--- src/rtl/cal_uart_pkg.sv ---
// rtl/cal_uart_pkg.sv - shared types, op codes and ASCII constants for the calculator UART sequencer
package cal_uart_pkg;

   typedef enum logic [3:0] {
      WAIT_A,
      WAIT_OP,
      WAIT_B,
      WAIT_EQ,
      CALC,
      SEND_SIGN,
      SEND_MSB,
      SEND_LSB,
      SEND_ERR,
      SEND_EOL
   } state_t;

   typedef struct packed {
      logic       valid;
      logic [3:0] code;
   } op_dec_t;

   localparam logic [3:0] OP_MUL = 4'd10;
   localparam logic [3:0] OP_ADD = 4'd11;
   localparam logic [3:0] OP_SUB = 4'd13;
   localparam logic [3:0] OP_DIV = 4'd15;

   localparam logic [7:0] CH_ZERO  = 8'h30;
   localparam logic [7:0] CH_NINE  = 8'h39;
   localparam logic [7:0] CH_EQ    = 8'h3D;
   localparam logic [7:0] CH_SPACE = 8'h20;
   localparam logic [7:0] CH_MINUS = 8'h2D;
   localparam logic [7:0] CH_QMARK = 8'h3F;
   localparam logic [7:0] CH_E     = 8'h45;

   function automatic op_dec_t char_to_op(input logic [7:0] ch);
      op_dec_t d;
      d = '{valid: 1'b1, code: 4'd0};
      case (ch)
         8'h2A:   d.code = OP_MUL;
         8'h2B:   d.code = OP_ADD;
         8'h2D:   d.code = OP_SUB;
         8'h2F:   d.code = OP_DIV;
         default: d.valid = 1'b0;
      endcase
      return d;
   endfunction

endpackage

--- src/rtl/cal_uart_ctrl.sv ---
// rtl/cal_uart_ctrl.sv - parses "<digit><op><digit>=" from UART RX, drives the BCD calculator, streams the ASCII result to TX
module cal_uart_ctrl
   import cal_uart_pkg::*;
#(
   parameter logic [7:0] EOL_CHAR      = 8'h0D,
   parameter int          SUPPRESS_ZERO = 1,
   parameter int          TIMEOUT_CYC   = 50_000_000
) (
   input  logic       clk,
   input  logic       rst_n,
   input  logic [7:0] rx_data,
   input  logic       rx_valid,
   output logic [7:0] tx_data,
   output logic       tx_valid,
   input  logic       tx_ready,
   output logic [3:0] cal_a,
   output logic [3:0] cal_op,
   output logic [3:0] cal_b,
   input  logic       cal_sign,
   input  logic [3:0] cal_msb,
   input  logic [3:0] cal_lsb,
   output logic       busy,
   output logic [7:0] err_cnt
);

   localparam logic [31:0] TMO_LAST = 32'(TIMEOUT_CYC - 1);

   state_t      state;
   logic [31:0] timer;
   logic        res_sign;
   logic [3:0]  res_msb;
   logic [3:0]  res_lsb;

   logic        is_digit;
   logic        is_space;
   op_dec_t     op_dec;
   logic        in_wait;
   logic        sending;
   logic        bad_class;
   logic        parse_err;
   logic        overrun;
   logic        timeout;
   logic [3:0]  msb_src;
   logic [3:0]  lsb_src;
   state_t      tail_state;
   logic [7:0]  tail_byte;

   assign is_digit = (rx_data >= CH_ZERO) && (rx_data <= CH_NINE);
   assign is_space = (rx_data == CH_SPACE);
   assign op_dec   = char_to_op(rx_data);
   assign in_wait  = (state == WAIT_OP) || (state == WAIT_B) || (state == WAIT_EQ);
   assign sending  = !in_wait && (state != WAIT_A);
   assign busy     = (state != WAIT_A);

   always_comb begin
      bad_class = 1'b0;
      case (state)
         WAIT_A:  bad_class = !is_digit;
         WAIT_OP: bad_class = !op_dec.valid;
         WAIT_B:  bad_class = !is_digit;
         WAIT_EQ: bad_class = (rx_data != CH_EQ);
         default: bad_class = 1'b0;
      endcase
   end

   assign parse_err = rx_valid && !is_space && bad_class;
   assign overrun   = rx_valid && sending;
   assign timeout   = (TIMEOUT_CYC != 0) && in_wait && !rx_valid && (timer == TMO_LAST);

   // In CALC the result registers are being loaded, so pick the byte after the sign straight from the datapath.
   always_comb begin
      msb_src = (state == CALC) ? cal_msb : res_msb;
      lsb_src = (state == CALC) ? cal_lsb : res_lsb;
      if ((msb_src != 4'd0) || (SUPPRESS_ZERO == 0)) begin
         tail_state = SEND_MSB;
         tail_byte  = CH_ZERO | {4'h0, msb_src};
      end else begin
         tail_state = SEND_LSB;
         tail_byte  = CH_ZERO | {4'h0, lsb_src};
      end
   end

   always_ff @(posedge clk or negedge rst_n) begin
      if (!rst_n) begin
         state    <= WAIT_A;
         timer    <= 32'd0;
         tx_data  <= 8'h00;
         tx_valid <= 1'b0;
         cal_a    <= 4'd0;
         cal_op   <= 4'd0;
         cal_b    <= 4'd0;
         res_sign <= 1'b0;
         res_msb  <= 4'd0;
         res_lsb  <= 4'd0;
         err_cnt  <= 8'd0;
      end else begin
         if ((parse_err || overrun || timeout) && (err_cnt != 8'hFF))
            err_cnt <= err_cnt + 8'd1;

         if (!in_wait || rx_valid)
            timer <= 32'd0;
         else
            timer <= timer + 32'd1;

         if (parse_err) begin
            state    <= SEND_ERR;
            tx_data  <= CH_QMARK;
            tx_valid <= 1'b1;
         end else if (timeout) begin
            state <= WAIT_A;
         end else begin
            case (state)
               WAIT_A: if (rx_valid && is_digit) begin
                  cal_a <= rx_data[3:0];
                  state <= WAIT_OP;
               end
               WAIT_OP: if (rx_valid && op_dec.valid) begin
                  cal_op <= op_dec.code;
                  state  <= WAIT_B;
               end
               WAIT_B: if (rx_valid && is_digit) begin
                  cal_b <= rx_data[3:0];
                  state <= WAIT_EQ;
               end
               WAIT_EQ: if (rx_valid && (rx_data == CH_EQ))
                  state <= CALC;
               CALC: begin
                  res_sign <= cal_sign;
                  res_msb  <= cal_msb;
                  res_lsb  <= cal_lsb;
                  tx_valid <= 1'b1;
                  if ((cal_op == OP_DIV) && (cal_b == 4'd0)) begin
                     state   <= SEND_ERR;
                     tx_data <= CH_E;
                  end else if (cal_sign) begin
                     state   <= SEND_SIGN;
                     tx_data <= CH_MINUS;
                  end else begin
                     state   <= tail_state;
                     tx_data <= tail_byte;
                  end
               end
               SEND_SIGN: if (tx_ready) begin
                  state   <= tail_state;
                  tx_data <= tail_byte;
               end
               SEND_MSB: if (tx_ready) begin
                  state   <= SEND_LSB;
                  tx_data <= CH_ZERO | {4'h0, res_lsb};
               end
               SEND_LSB, SEND_ERR: if (tx_ready) begin
                  state   <= SEND_EOL;
                  tx_data <= EOL_CHAR;
               end
               SEND_EOL: if (tx_ready) begin
                  state    <= WAIT_A;
                  tx_valid <= 1'b0;
               end
               default: state <= WAIT_A;
            endcase
         end
      end
   end

endmodule
--- config.mk ---
export PLATFORM = ihp-sg13g2
export DESIGN_NAME = cal_uart_ctrl
export DESIGN_NICKNAME = d
export VERILOG_FILES = /design/src/rtl/cal_uart_pkg.sv /design/src/rtl/cal_uart_ctrl.sv
export SDC_FILE = /design/constraint.sdc
export NUM_CORES = 1
export LEC_CHECK = 0
export ABC_AREA = 1
export BUFFER_PORTS_ARGS = -buffer_cell sg13g2_buf_1
export CAP_MARGIN = 20
export CORE_MARGIN = 20
export CORE_UTILIZATION = 35
export CTS_CLUSTER_SIZE = 4
export DETAILED_ROUTE_END_ITERATION = 6
export GPL_TIMING_DRIVEN = 0
export SLEW_MARGIN = 25
export SYNTH_ARGS = -nofsm -noshare
export SYNTH_HDL_FRONTEND = slang
export SYNTH_SLANG_ARGS = --single-unit
export TNS_END_PERCENT = 1
--- constraint.sdc ---
create_clock -name clk -period 6.4 [get_ports clk]
set_input_delay 1.28 -clock clk [delete_from_list [all_inputs] [get_ports clk]]
set_output_delay 1.28 -clock clk [all_outputs]
set_load 0.02 [all_outputs]
==> results of run 1 <==
cells by family (layout without fill, tap and decap cells):
group	after synthesis	after routing	share of synthesized area, %
compound gates	53	53	7.79
flops	72	72	54.7
mux	10	10	2.81
simple gates	210	210	27.7
xor+xnor	4	4	0.900
buf+inv	67	157	6.04
other cells	1	1	0.112
power groups by stage:
| stage | sequential [mW] | clock (mW) | combinational (mW) |
|---|---|---|---|
| detailed placement | 0.777 | 0 | 0.342 |
| global route | 0.778 | 0.341 | 0.382 |
| finish | 0.770 | 0.314 | 0.338 |
| CTS | 0.771 | 0.323 | 0.343 |
| global placement | 0.777 | 0 | 0.331 |
| floorplan | 0.799 | 0 | 0.211 |
through the flow:
step / instances / utilization (%)
floorplan: 417 / -
global placement: 466 / 38.0
detailed placement: 482 / 38.7
CTS: 507 / 41.1
global route: 507 / 41.1
finish: 507 / 41.1
how the worst max path moves through the flow:
stage                  start    endpoint  slack (ns)  cells after the start
floorplan           rx_valid  err_cnt[4]        3.62                     11
global placement    rx_valid  err_cnt[4]        2.89                     12
detailed placement  rx_valid  err_cnt[4]        3.10                     13
CTS                 rx_valid  err_cnt[4]        3.45                     13
global route        rx_valid  err_cnt[4]        3.28                     13
finish              rx_valid  err_cnt[4]        3.43                     13
critical path, cell delays in order:
cell and delay (ns):
buf_1 0.09, nor3_1 0.27, buf_1 0.25, inv_1 0.15
nor3_1 0.14, nand2_1 0.11, nand2_1 0.12, a21oi_1 0.11
inv_1 0.07, o21ai_1 0.14, nor2_1 0.19, nand3_1 0.14
xnor2_1 0.12
synthesized netlist by cell type (all sizes together) (7+ instances only):
cell type,instances,area [um2]
buf,7,50.8
nor2,60,435
nand2,57,421
o21ai,32,290
mux2,10,181
inv,60,339
a21oi,14,127
nand4,7,76.2
dfrbpq,72,3530
nor3,39,397
nor2b,9,85.3
nand2b,8,78.0
nor4,8,87.1
nand3,16,145
registers in the layout, summed over array words and instances (netlist names):
| name | cells |
|---|---|
| timer | 32 |
| cal_a | 4 |
| tx_valid | 1 |
| cal_b | 4 |
| err_cnt | 8 |
| state | 4 |
| res_msb | 4 |
| tx_data | 7 |
| res_lsb | 4 |
| cal_op | 4 |
layer usage:
layer / vias up / wire (um)
Metal1: 1597 / -
Metal5: - / 0
Metal2: 1352 / 6180
Metal4: 0 / 105
Metal3: 23 / 4750
cell type report:
cell class,instances,area share [%]
Inverter,60,4.61
Tie cell,1,0.0986
Clock inverter,8,0.592
Multi-Input combinational cell,277,34.4
Clock buffer,17,5.32
Timing Repair Buffer,65,6.41
Sequential cell,72,47.9
Buffer,7,0.690
==> metrics.txt, run 1 <==
setup TNS 0 ns; CTS tree done; Power Dens Cells 193 nW/um2; slew margin rel. around 87%; part of the power in registers 54.2%; critical path peak fanout 8; Die X about 180 um; peak supply drop roughly 1600 uV; synthesized area per cell ~15 um2; Rows 35; kind of critical path input pin to flip-flop; multi-input logic area 2530 um2; CTS HTree Levels 4; clk slew on worst S/H paths around 0.030 ns; Setup Skew between 0.003 and 0.004 ns; P_sw approximately 0.37 mW; Clk Tree Root Cell buf_4; initial antenna violation count 0; layout filler cell count 1126; tapcell count 0; placer congestion estimate around 0.48; Post-Syn Nets 438; wire length per cell 21.8 um; final setup vio count 0; fin worst setup slack 3.43 ns; R2R Path Start timer[2]; startpoint type of the worst setup path input pin; Setup Fix Bufs, Post-CTS 0; Post-Route WL 11000 um; crit end category flip-flop; total global-route track usage under 10%; share of cells above drive strength 1 under 10%; CTS Buf Count 17; Post-CTS Hold Fix Bufs 0; vias post-DR ~3000; Metal3 Use GR 8.06%; Die H approximately 180 um; drt first pass iters 4; DP Area 6930 um2; drt initial violations approximately 110; reg2reg setup slack 3.91 ns; clock network power share roughly 22%; max-fanout violation count 1; r2r endpoint timer[31]; FMAX around 340 MHz; WHS Endpoint timer[0]; largest net degree at the start of global routing 17; hold depth 1; Tot Pwr between 1 and 1.5 mW; RSZ-0062 raised after global routing false; Sw Share about a quarter; NumNets Final approximately 520; Metal2 global-route usage approximately 13%; crit path time final roughly 3.0 ns; Yosys warning total 1; DRC 0; Synth Flop Type dfrbpq_1; Pint between 1 and 1.5 mW; Final Hold Fails 0; antenna viol nets, final 0; Req. time, crit path 6.61 ns; CORE AREA between 15000 and 20000 um2; vias in the first global route between 3000 and 4000; worst-skew pair later-pin latency roughly 0.33 ns; Remaining Overflow, GRT 0; Register Area 3530 um2; most frequent cells in the layout 72 x buf_1, 72 x dfrbpq_1, 67 x inv_1; Synth Instances 417; Worst EP arrival roughly 3.2 ns; die area just over 30000 um2; Area growth syn-to-layout 14.1%; Max Root-Sink Buffers 2; Slew Limit Fails 0; status complete, but fails checks; sequential cell area fraction in the yosys report around 55%; Worst Tran Pin Value around 0.32 ns; max-cap violation count 0; R2R cell count 13; first-pass GRT wire length approximately 18000 um; post-cts sizing count 0; Port Buffers 49; CTS sink cnt a little over 70; ANT cells 0; failing checks max-fanout violations; Hold/Removal Path Class flip-flop to flip-flop; Yosys cell types 26; starting density of the core 36.0%; Final Cycle Share 46.5%; post-layout instance area roughly 7400 um2; DR vias/cell slightly below 6; Synth Cell Area about 6500 um2; busiest layer in global routing Metal2; Worst Hold Launch timer[0]; Metal4 Use GR 0%; hold slack about 0.28 ns; pre-CTS setup slack approximately 3.1 ns; combinational group share of total power 23.8%; DP HPWL 8820 um; Lkg Pwr a little under 700 nW; Yosys reg bits 72; I/O pins 51
Note: power is estimated with default switching activity, not from simulation.
==> run 2, diff against run 1 <==
clock period = 2.6 ns   (was 6.4 ns; I/O delays follow)
==> metrics.txt, run 2 (synthesis results as in run 1) <==
Hold/Removal Path Class flip-flop to flip-flop (unchanged); failing checks max-fanout violations (unchanged); Power Dens Cells 473 nW/um2 (was 193 nW/um2); RSZ-0062 raised after global routing false (unchanged); total global-route track usage 5.07% (unchanged); Port Buffers 49 (unchanged); Final Cycle Share between 80% and 90%; share of cells above drive strength 1 5.86% (was 5.52%); FMAX about 430 MHz; wire length per cell 21.7 um (was 21.8 um); kind of critical path flip-flop to flip-flop (was input pin to flip-flop); CTS Buf Count 17 (unchanged); Setup Skew 0.00313 ns (was 0.00333 ns); status complete, but fails checks (unchanged); hold depth 1 (unchanged); R2R cell count 14 (was 13); crit path time final ~2.3 ns; crit end category flip-flop (unchanged); starting density of the core 36.0% (unchanged); CP endpoint err_cnt[4] (unchanged); r2r endpoint err_cnt[4] (was timer[31]); Remaining Overflow, GRT 0 (unchanged); Metal4 wire len 66 um (was 105 um); DP HPWL 8820 um (unchanged); Lkg Pwr 686 nW (was 688 nW); setup TNS 0 ns (unchanged); hold slack 0.281 ns (about the same); first-pass GRT wire length 18000 um (unchanged); placer congestion estimate 0.485 (unchanged); Die H 176 um (unchanged); NumNets Final 527 (was 522); max-fanout violation count 1 (unchanged); Final Hold Fails 0 (unchanged); Setup crit start state[2] (was rx_valid); vias post-DR 3002 (was 2972); most frequent cells in the layout 75 x buf_1, 72 x dfrbpq_1, 67 x inv_1 (was 72 x buf_1, 72 x dfrbpq_1, 67 x inv_1); drt initial violations 108 (was 114); tapcell count 0 (unchanged); Tot Pwr 3.50 mW (was 1.42 mW); DRC 0 (unchanged); Area growth syn-to-layout 14.7% (was 14.1%); antenna viol nets, final 0 (unchanged); post-layout instance area 7400 um2 (was 7360 um2); wl on Metal2 6270 um (was 6180 um); peak supply drop 3990 uV (was 1610 uV); ANT cells 0 (unchanged); CORE AREA 17900 um2 (unchanged); Post-Route WL 11100 um (was 11000 um); DP Area 6930 um2 (unchanged); DR WL Metal3 4760 um (was 4750 um); Worst Hold Launch timer[0] (unchanged); Worst EP arrival 2.53 ns (was 3.18 ns); slew margin rel. 88.2% (was 87.3%); max-cap violation count 0 (unchanged); register with the most flip-flops timer (unchanged); DR vias/cell 5.86 (about the same); clk slew on worst S/H paths 0.03 ns (about the same); max reg flops 32 (unchanged); CTS HTree Levels 4 (unchanged); CTS sink cnt 72 (unchanged); Rows 35 (unchanged); commonest non-fill, non-tap cell in the layout buf_1; Clk Tree Root Cell buf_4 (unchanged); R2R Path Start state[2] (was timer[2]); critical path peak fanout 8 (unchanged); Die X 176 um (unchanged); final setup vio count 0 (unchanged); reg2reg setup slack 0.28 ns (was 3.91 ns); Slew Limit Fails 0 (unchanged); largest net degree at the start of global routing 17 (unchanged); Req. time, crit path 2.81 ns (was 6.61 ns); Worst Tran Pin Value 0.297 ns (was 0.317 ns); Max Root-Sink Buffers 2 (unchanged); I/O pins 51 (unchanged); initial antenna violation count 0 (unchanged); startpoint type of the worst setup path flip-flop (was input pin); drt first pass iters 4 (unchanged); CTS tree done (unchanged); worst-skew pair later-pin latency 0.33 ns (about the same); Top Registers timer (32), err_cnt (8), tx_data (7) (unchanged); vias in the first global route 3049 (unchanged); die area 30900 um2 (unchanged)
## run 2: changes by cell type in the layout (fill, tap and decap cells not counted)
cell,before,now
buf_2,0,2
buf_1,72,75
## run 2: metrics by stage
| stage | setup WS [ns] | std cells | util [%] |
|---|---|---|---|
| after CTS | 0.0833 | 507 | 41.1 |
| final | 0.281 | 512 | 41.3 |
| after floorplan | 0.511 | 417 | - |
| after detailed placement | 0.0600 | 482 | 38.7 |
| after global routing | 0.0660 | 512 | 41.3 |
| after global placement | -0.149 | 466 | 38.0 |
## run 2: worst min path at each step
| stage | endpoint | slack (ns) |
|---|---|---|
| 3_3_place_gp | timer[0] | 0.27 |
| 5_1_grt | timer[0] | 0.30 |
| 3_5_place_dp | timer[0] | 0.28 |
| 4_1_cts | timer[0] | 0.29 |
| 2_1_floorplan | timer[0] | 0.26 |
| 6_report | timer[0] | 0.28 |
## run 2: layout make-up
type | instances | area (um2)
fillers | 1124 | 10500
repair buffers | 70 | 512
plain buffers | 7 | 50.8
multi-input cells | 277 | 2530
inverters | 60 | 339
clock buffers | 17 | 392
clock inverters | 8 | 43.5
tie cells | 1 | 7.26
flip-flops and latches | 72 | 3530
## run 2: repair_timing
action / 4_1_cts / 5_1_grt
hold buffers: 0 / 0
setup buffers: 0 / 5
gates resized for setup: 0 / 0
setup endpoints to repair: 0 / 5
## run 2: layer usage
metal	up-vias	part of all wire (%)	track usage, %
Metal5	-	0	0
Metal1	1607	-	-
Metal3	26	43	8.06
Metal2	1369	56	12.8
Metal4	0	0.59	0
## run 2: critical path, stage by stage (launching register included)
cell and delay, ns:
dfrbpq_1 0.21, nor2_1 0.10, inv_1 0.10, nor3_1 0.26, buf_1 0.25, inv_1 0.15
nor3_1 0.14, nand2_1 0.11, nand2_1 0.12, a21oi_1 0.11, inv_1 0.07, o21ai_1 0.14
nor2_1 0.19, nand3_1 0.14, xnor2_1 0.12
## run 2: report_power, final
group / total, mW / internal (mW) / switching (mW)
Sequential: 1.90 / 1.81 / 0.0886
Combinational: 0.833 / 0.316 / 0.518
Clock: 0.771 / 0.472 / 0.298
Total: 3.50 / 2.60 / 0.905
==> run 3, diff against run 2 <==
SKIP_CTS_REPAIR_TIMING = 1   (was not set)
clock period = 2.2 ns   (was 2.6 ns; I/O delays follow)
==> metrics.txt, run 3 (synthesis results as in run 1) <==
Top Registers timer (32), err_cnt (8), tx_data (7) (unchanged); Die X 176 um (unchanged); RSZ-0062 raised after global routing true (was false); delay of the slowest cell on the worst path 0.19 ns (was 0.26 ns); Rows 35 (unchanged); hold depth 2 (was 1); Req. time, crit path 2.40 ns (was 2.81 ns); starting density of the core 36.0% (unchanged); drt first pass iters 4 (unchanged); worst-skew pair later-pin latency 0.33 ns (about the same); Remaining Overflow, GRT 0 (unchanged); tapcell count 0 (unchanged); vias post-DR 3195 (was 3002); die area 30900 um2 (unchanged); Finished Layout Cells 555 (was 512); final setup vio count 10 (was 0); peak supply drop 4210 uV (was 3990 uV); DRC 0 (unchanged); max reg flops 32 (unchanged); Pint 3.08 mW (was 2.60 mW); DP Area 6930 um2 (unchanged); Clk Tree Root Cell buf_4 (unchanged); vias in the first global route 3049 (unchanged); combinational group share of total power 24.2% (was 23.8%); total global-route track usage 5.07% (unchanged); register with the most flip-flops timer (unchanged); max-cap violation count 0 (unchanged); final core occ 43.4% (was 41.3%); R2R cell count 25 (was 14); Final Hold Fails 0 (unchanged); placed insts 482 (unchanged); Critical-path top delay cell dfrbpq_2 (was nor3_1); Top delay family on crit path buffers and inverters (was simple AND/OR/NAND/NOR gates); kind of critical path flip-flop to flip-flop (unchanged); failing checks max-fanout violations, negative setup slack (was max-fanout violations); CTS sink cnt 72 (unchanged); part of the power in registers 53.8% (was 54.2%); Slew Limit Fails 0 (unchanged); layout filler cell count 1111 (was 1124); startpoint type of the worst setup path flip-flop (unchanged); Die H 176 um (unchanged); CTS Buf Count 17 (unchanged); antenna viol nets, final 0 (unchanged); ANT cells 0 (unchanged); I/O pins 51 (unchanged); Power Dens Cells 536 nW/um2 (was 473 nW/um2); Max Root-Sink Buffers 2 (unchanged); Worst Tran Pin Value 0.317 ns (was 0.297 ns); wl on Metal2 6780 um (was 6270 um); commonest non-fill, non-tap cell in the layout buf_1 (unchanged); largest net degree at the start of global routing 17 (unchanged); Metal4 wire len 258 um (was 66 um); P_sw 1.08 mW (was 0.905 mW); DP HPWL 8820 um (unchanged); NumNets Final 570 (was 527); worst path bufs/invs 18 (was 4); first-pass GRT wire length 18000 um (unchanged); crit end category flip-flop (unchanged); critical path's most frequent cell buf_1 (was inv_1); Worst EP arrival 2.52 ns (was 2.53 ns); Levels on crit path 25 (was 14); most frequent cells in the layout 115 x buf_1, 69 x dfrbpq_1, 66 x inv_1 (was 75 x buf_1, 72 x dfrbpq_1, 67 x inv_1); fin worst setup slack -0.120 ns (was 0.281 ns); Lkg Pwr 664 nW (was 686 nW); Sw Share 26.0% (was 25.8%); initial antenna violation count 0 (unchanged); placer congestion estimate 0.485 (unchanged); slew margin rel. 87.4% (was 88.2%); Area growth syn-to-layout 20.6% (was 14.7%); post-layout instance area 7780 um2 (was 7400 um2); DR WL Metal3 4900 um (was 4760 um); clk slew on worst S/H paths 0.03 ns (about the same); Port Buffers 49 (unchanged); Hold/Removal Path Class flip-flop to flip-flop (unchanged); drt initial violations 131 (was 108); status complete, but fails checks (unchanged); Tot Pwr 4.17 mW (was 3.50 mW); setup TNS -0.582 ns (was 0 ns); DR vias/cell 5.76 (was 5.86); FMAX 431 MHz (about the same); Setup Skew 0.00407 ns (was 0.00313 ns); CTS HTree Levels 4 (unchanged); share of cells above drive strength 1 8.11% (was 5.86%); crit path time final 2.32 ns (about the same); critical path peak fanout 3 (was 8); wire length per cell 21.5 um (was 21.7 um); Post-Route WL 11900 um (was 11100 um); CTS tree done (unchanged); CORE AREA 17900 um2 (unchanged); clock network power share 22.0% (about the same); Final Cycle Share 105% (was 89.2%); max-fanout violation count 1 (unchanged)
==> run 3: final timing paths <==
path	end	slack, ns	from
setup reg to reg	timer[10]	-0.12	timer[0]
hold / removal	err_cnt[1]	0.30	err_cnt[1]
max in group asynchronous	timer[8]	1.33	rst_n
min in group asynchronous	err_cnt[6]	0.51	rst_n
setup / recovery	timer[10]	-0.12	timer[0]
hold reg to reg	err_cnt[1]	0.30	err_cnt[1]
==> run 3: metal layers <==
metal   global-route usage, %  share of wire, %  vias to the layer above
Metal1                      -                 -                     1696
Metal5                      0                 0                        -
Metal4                      0               2.2                        0
Metal2                   12.8                57                     1446
Metal3                   8.06                41                       53
==> run 3: power by group through the flow <==
| stage | Combinational [mW] | Clock (mW) | Sequential (mW) |
|---|---|---|---|
| after CTS | 0.999 | 0.940 | 2.24 |
| after floorplan | 0.614 | 0 | 2.32 |
| final | 1.01 | 0.916 | 2.24 |
| after detailed placement | 0.994 | 0 | 2.26 |
| after global routing | 1.14 | 0.993 | 2.26 |
| after global placement | 0.963 | 0 | 2.26 |
==> run 3: final cells by class <==
type,instances,area (um2),share of cell area [%]
flip-flops and latches,72,3530,45.4
multi-input cells,277,2570,33.0
tie cells,1,7.26,0.0933
repair buffers,113,844,10.8
plain buffers,7,50.8,0.653
inverters,60,341,4.38
clock inverters,8,43.5,0.560
clock buffers,17,392,5.04
==> run 3: per-stage QoR <==
step | hold WS, ns | setup slack, ns
final | 0.297 | -0.120
after global routing | 0.298 | -0.274
after CTS | 0.286 | -0.317
after detailed placement | 0.276 | -0.296
after global placement | 0.268 | -0.469
after floorplan | 0.258 | 0.111
==> run 3: worst register-to-register path, stage delays in order, from the launching register on <==
cell and delay, ns:
dfrbpq_2 0.19, nand2_2 0.07, nor3_2 0.13, nand4_1 0.13, buf_2 0.12, nor3_2 0.13
buf_1 0.10, buf_1 0.07, buf_1 0.07, buf_1 0.06, buf_1 0.07, buf_1 0.06
buf_1 0.06, buf_1 0.06, buf_1 0.07, buf_1 0.07, buf_1 0.07, buf_1 0.07
buf_1 0.07, buf_1 0.07, buf_1 0.07, buf_1 0.07, nand2_1 0.08, inv_1 0.08
nor2_1 0.04, nor3_1 0.08
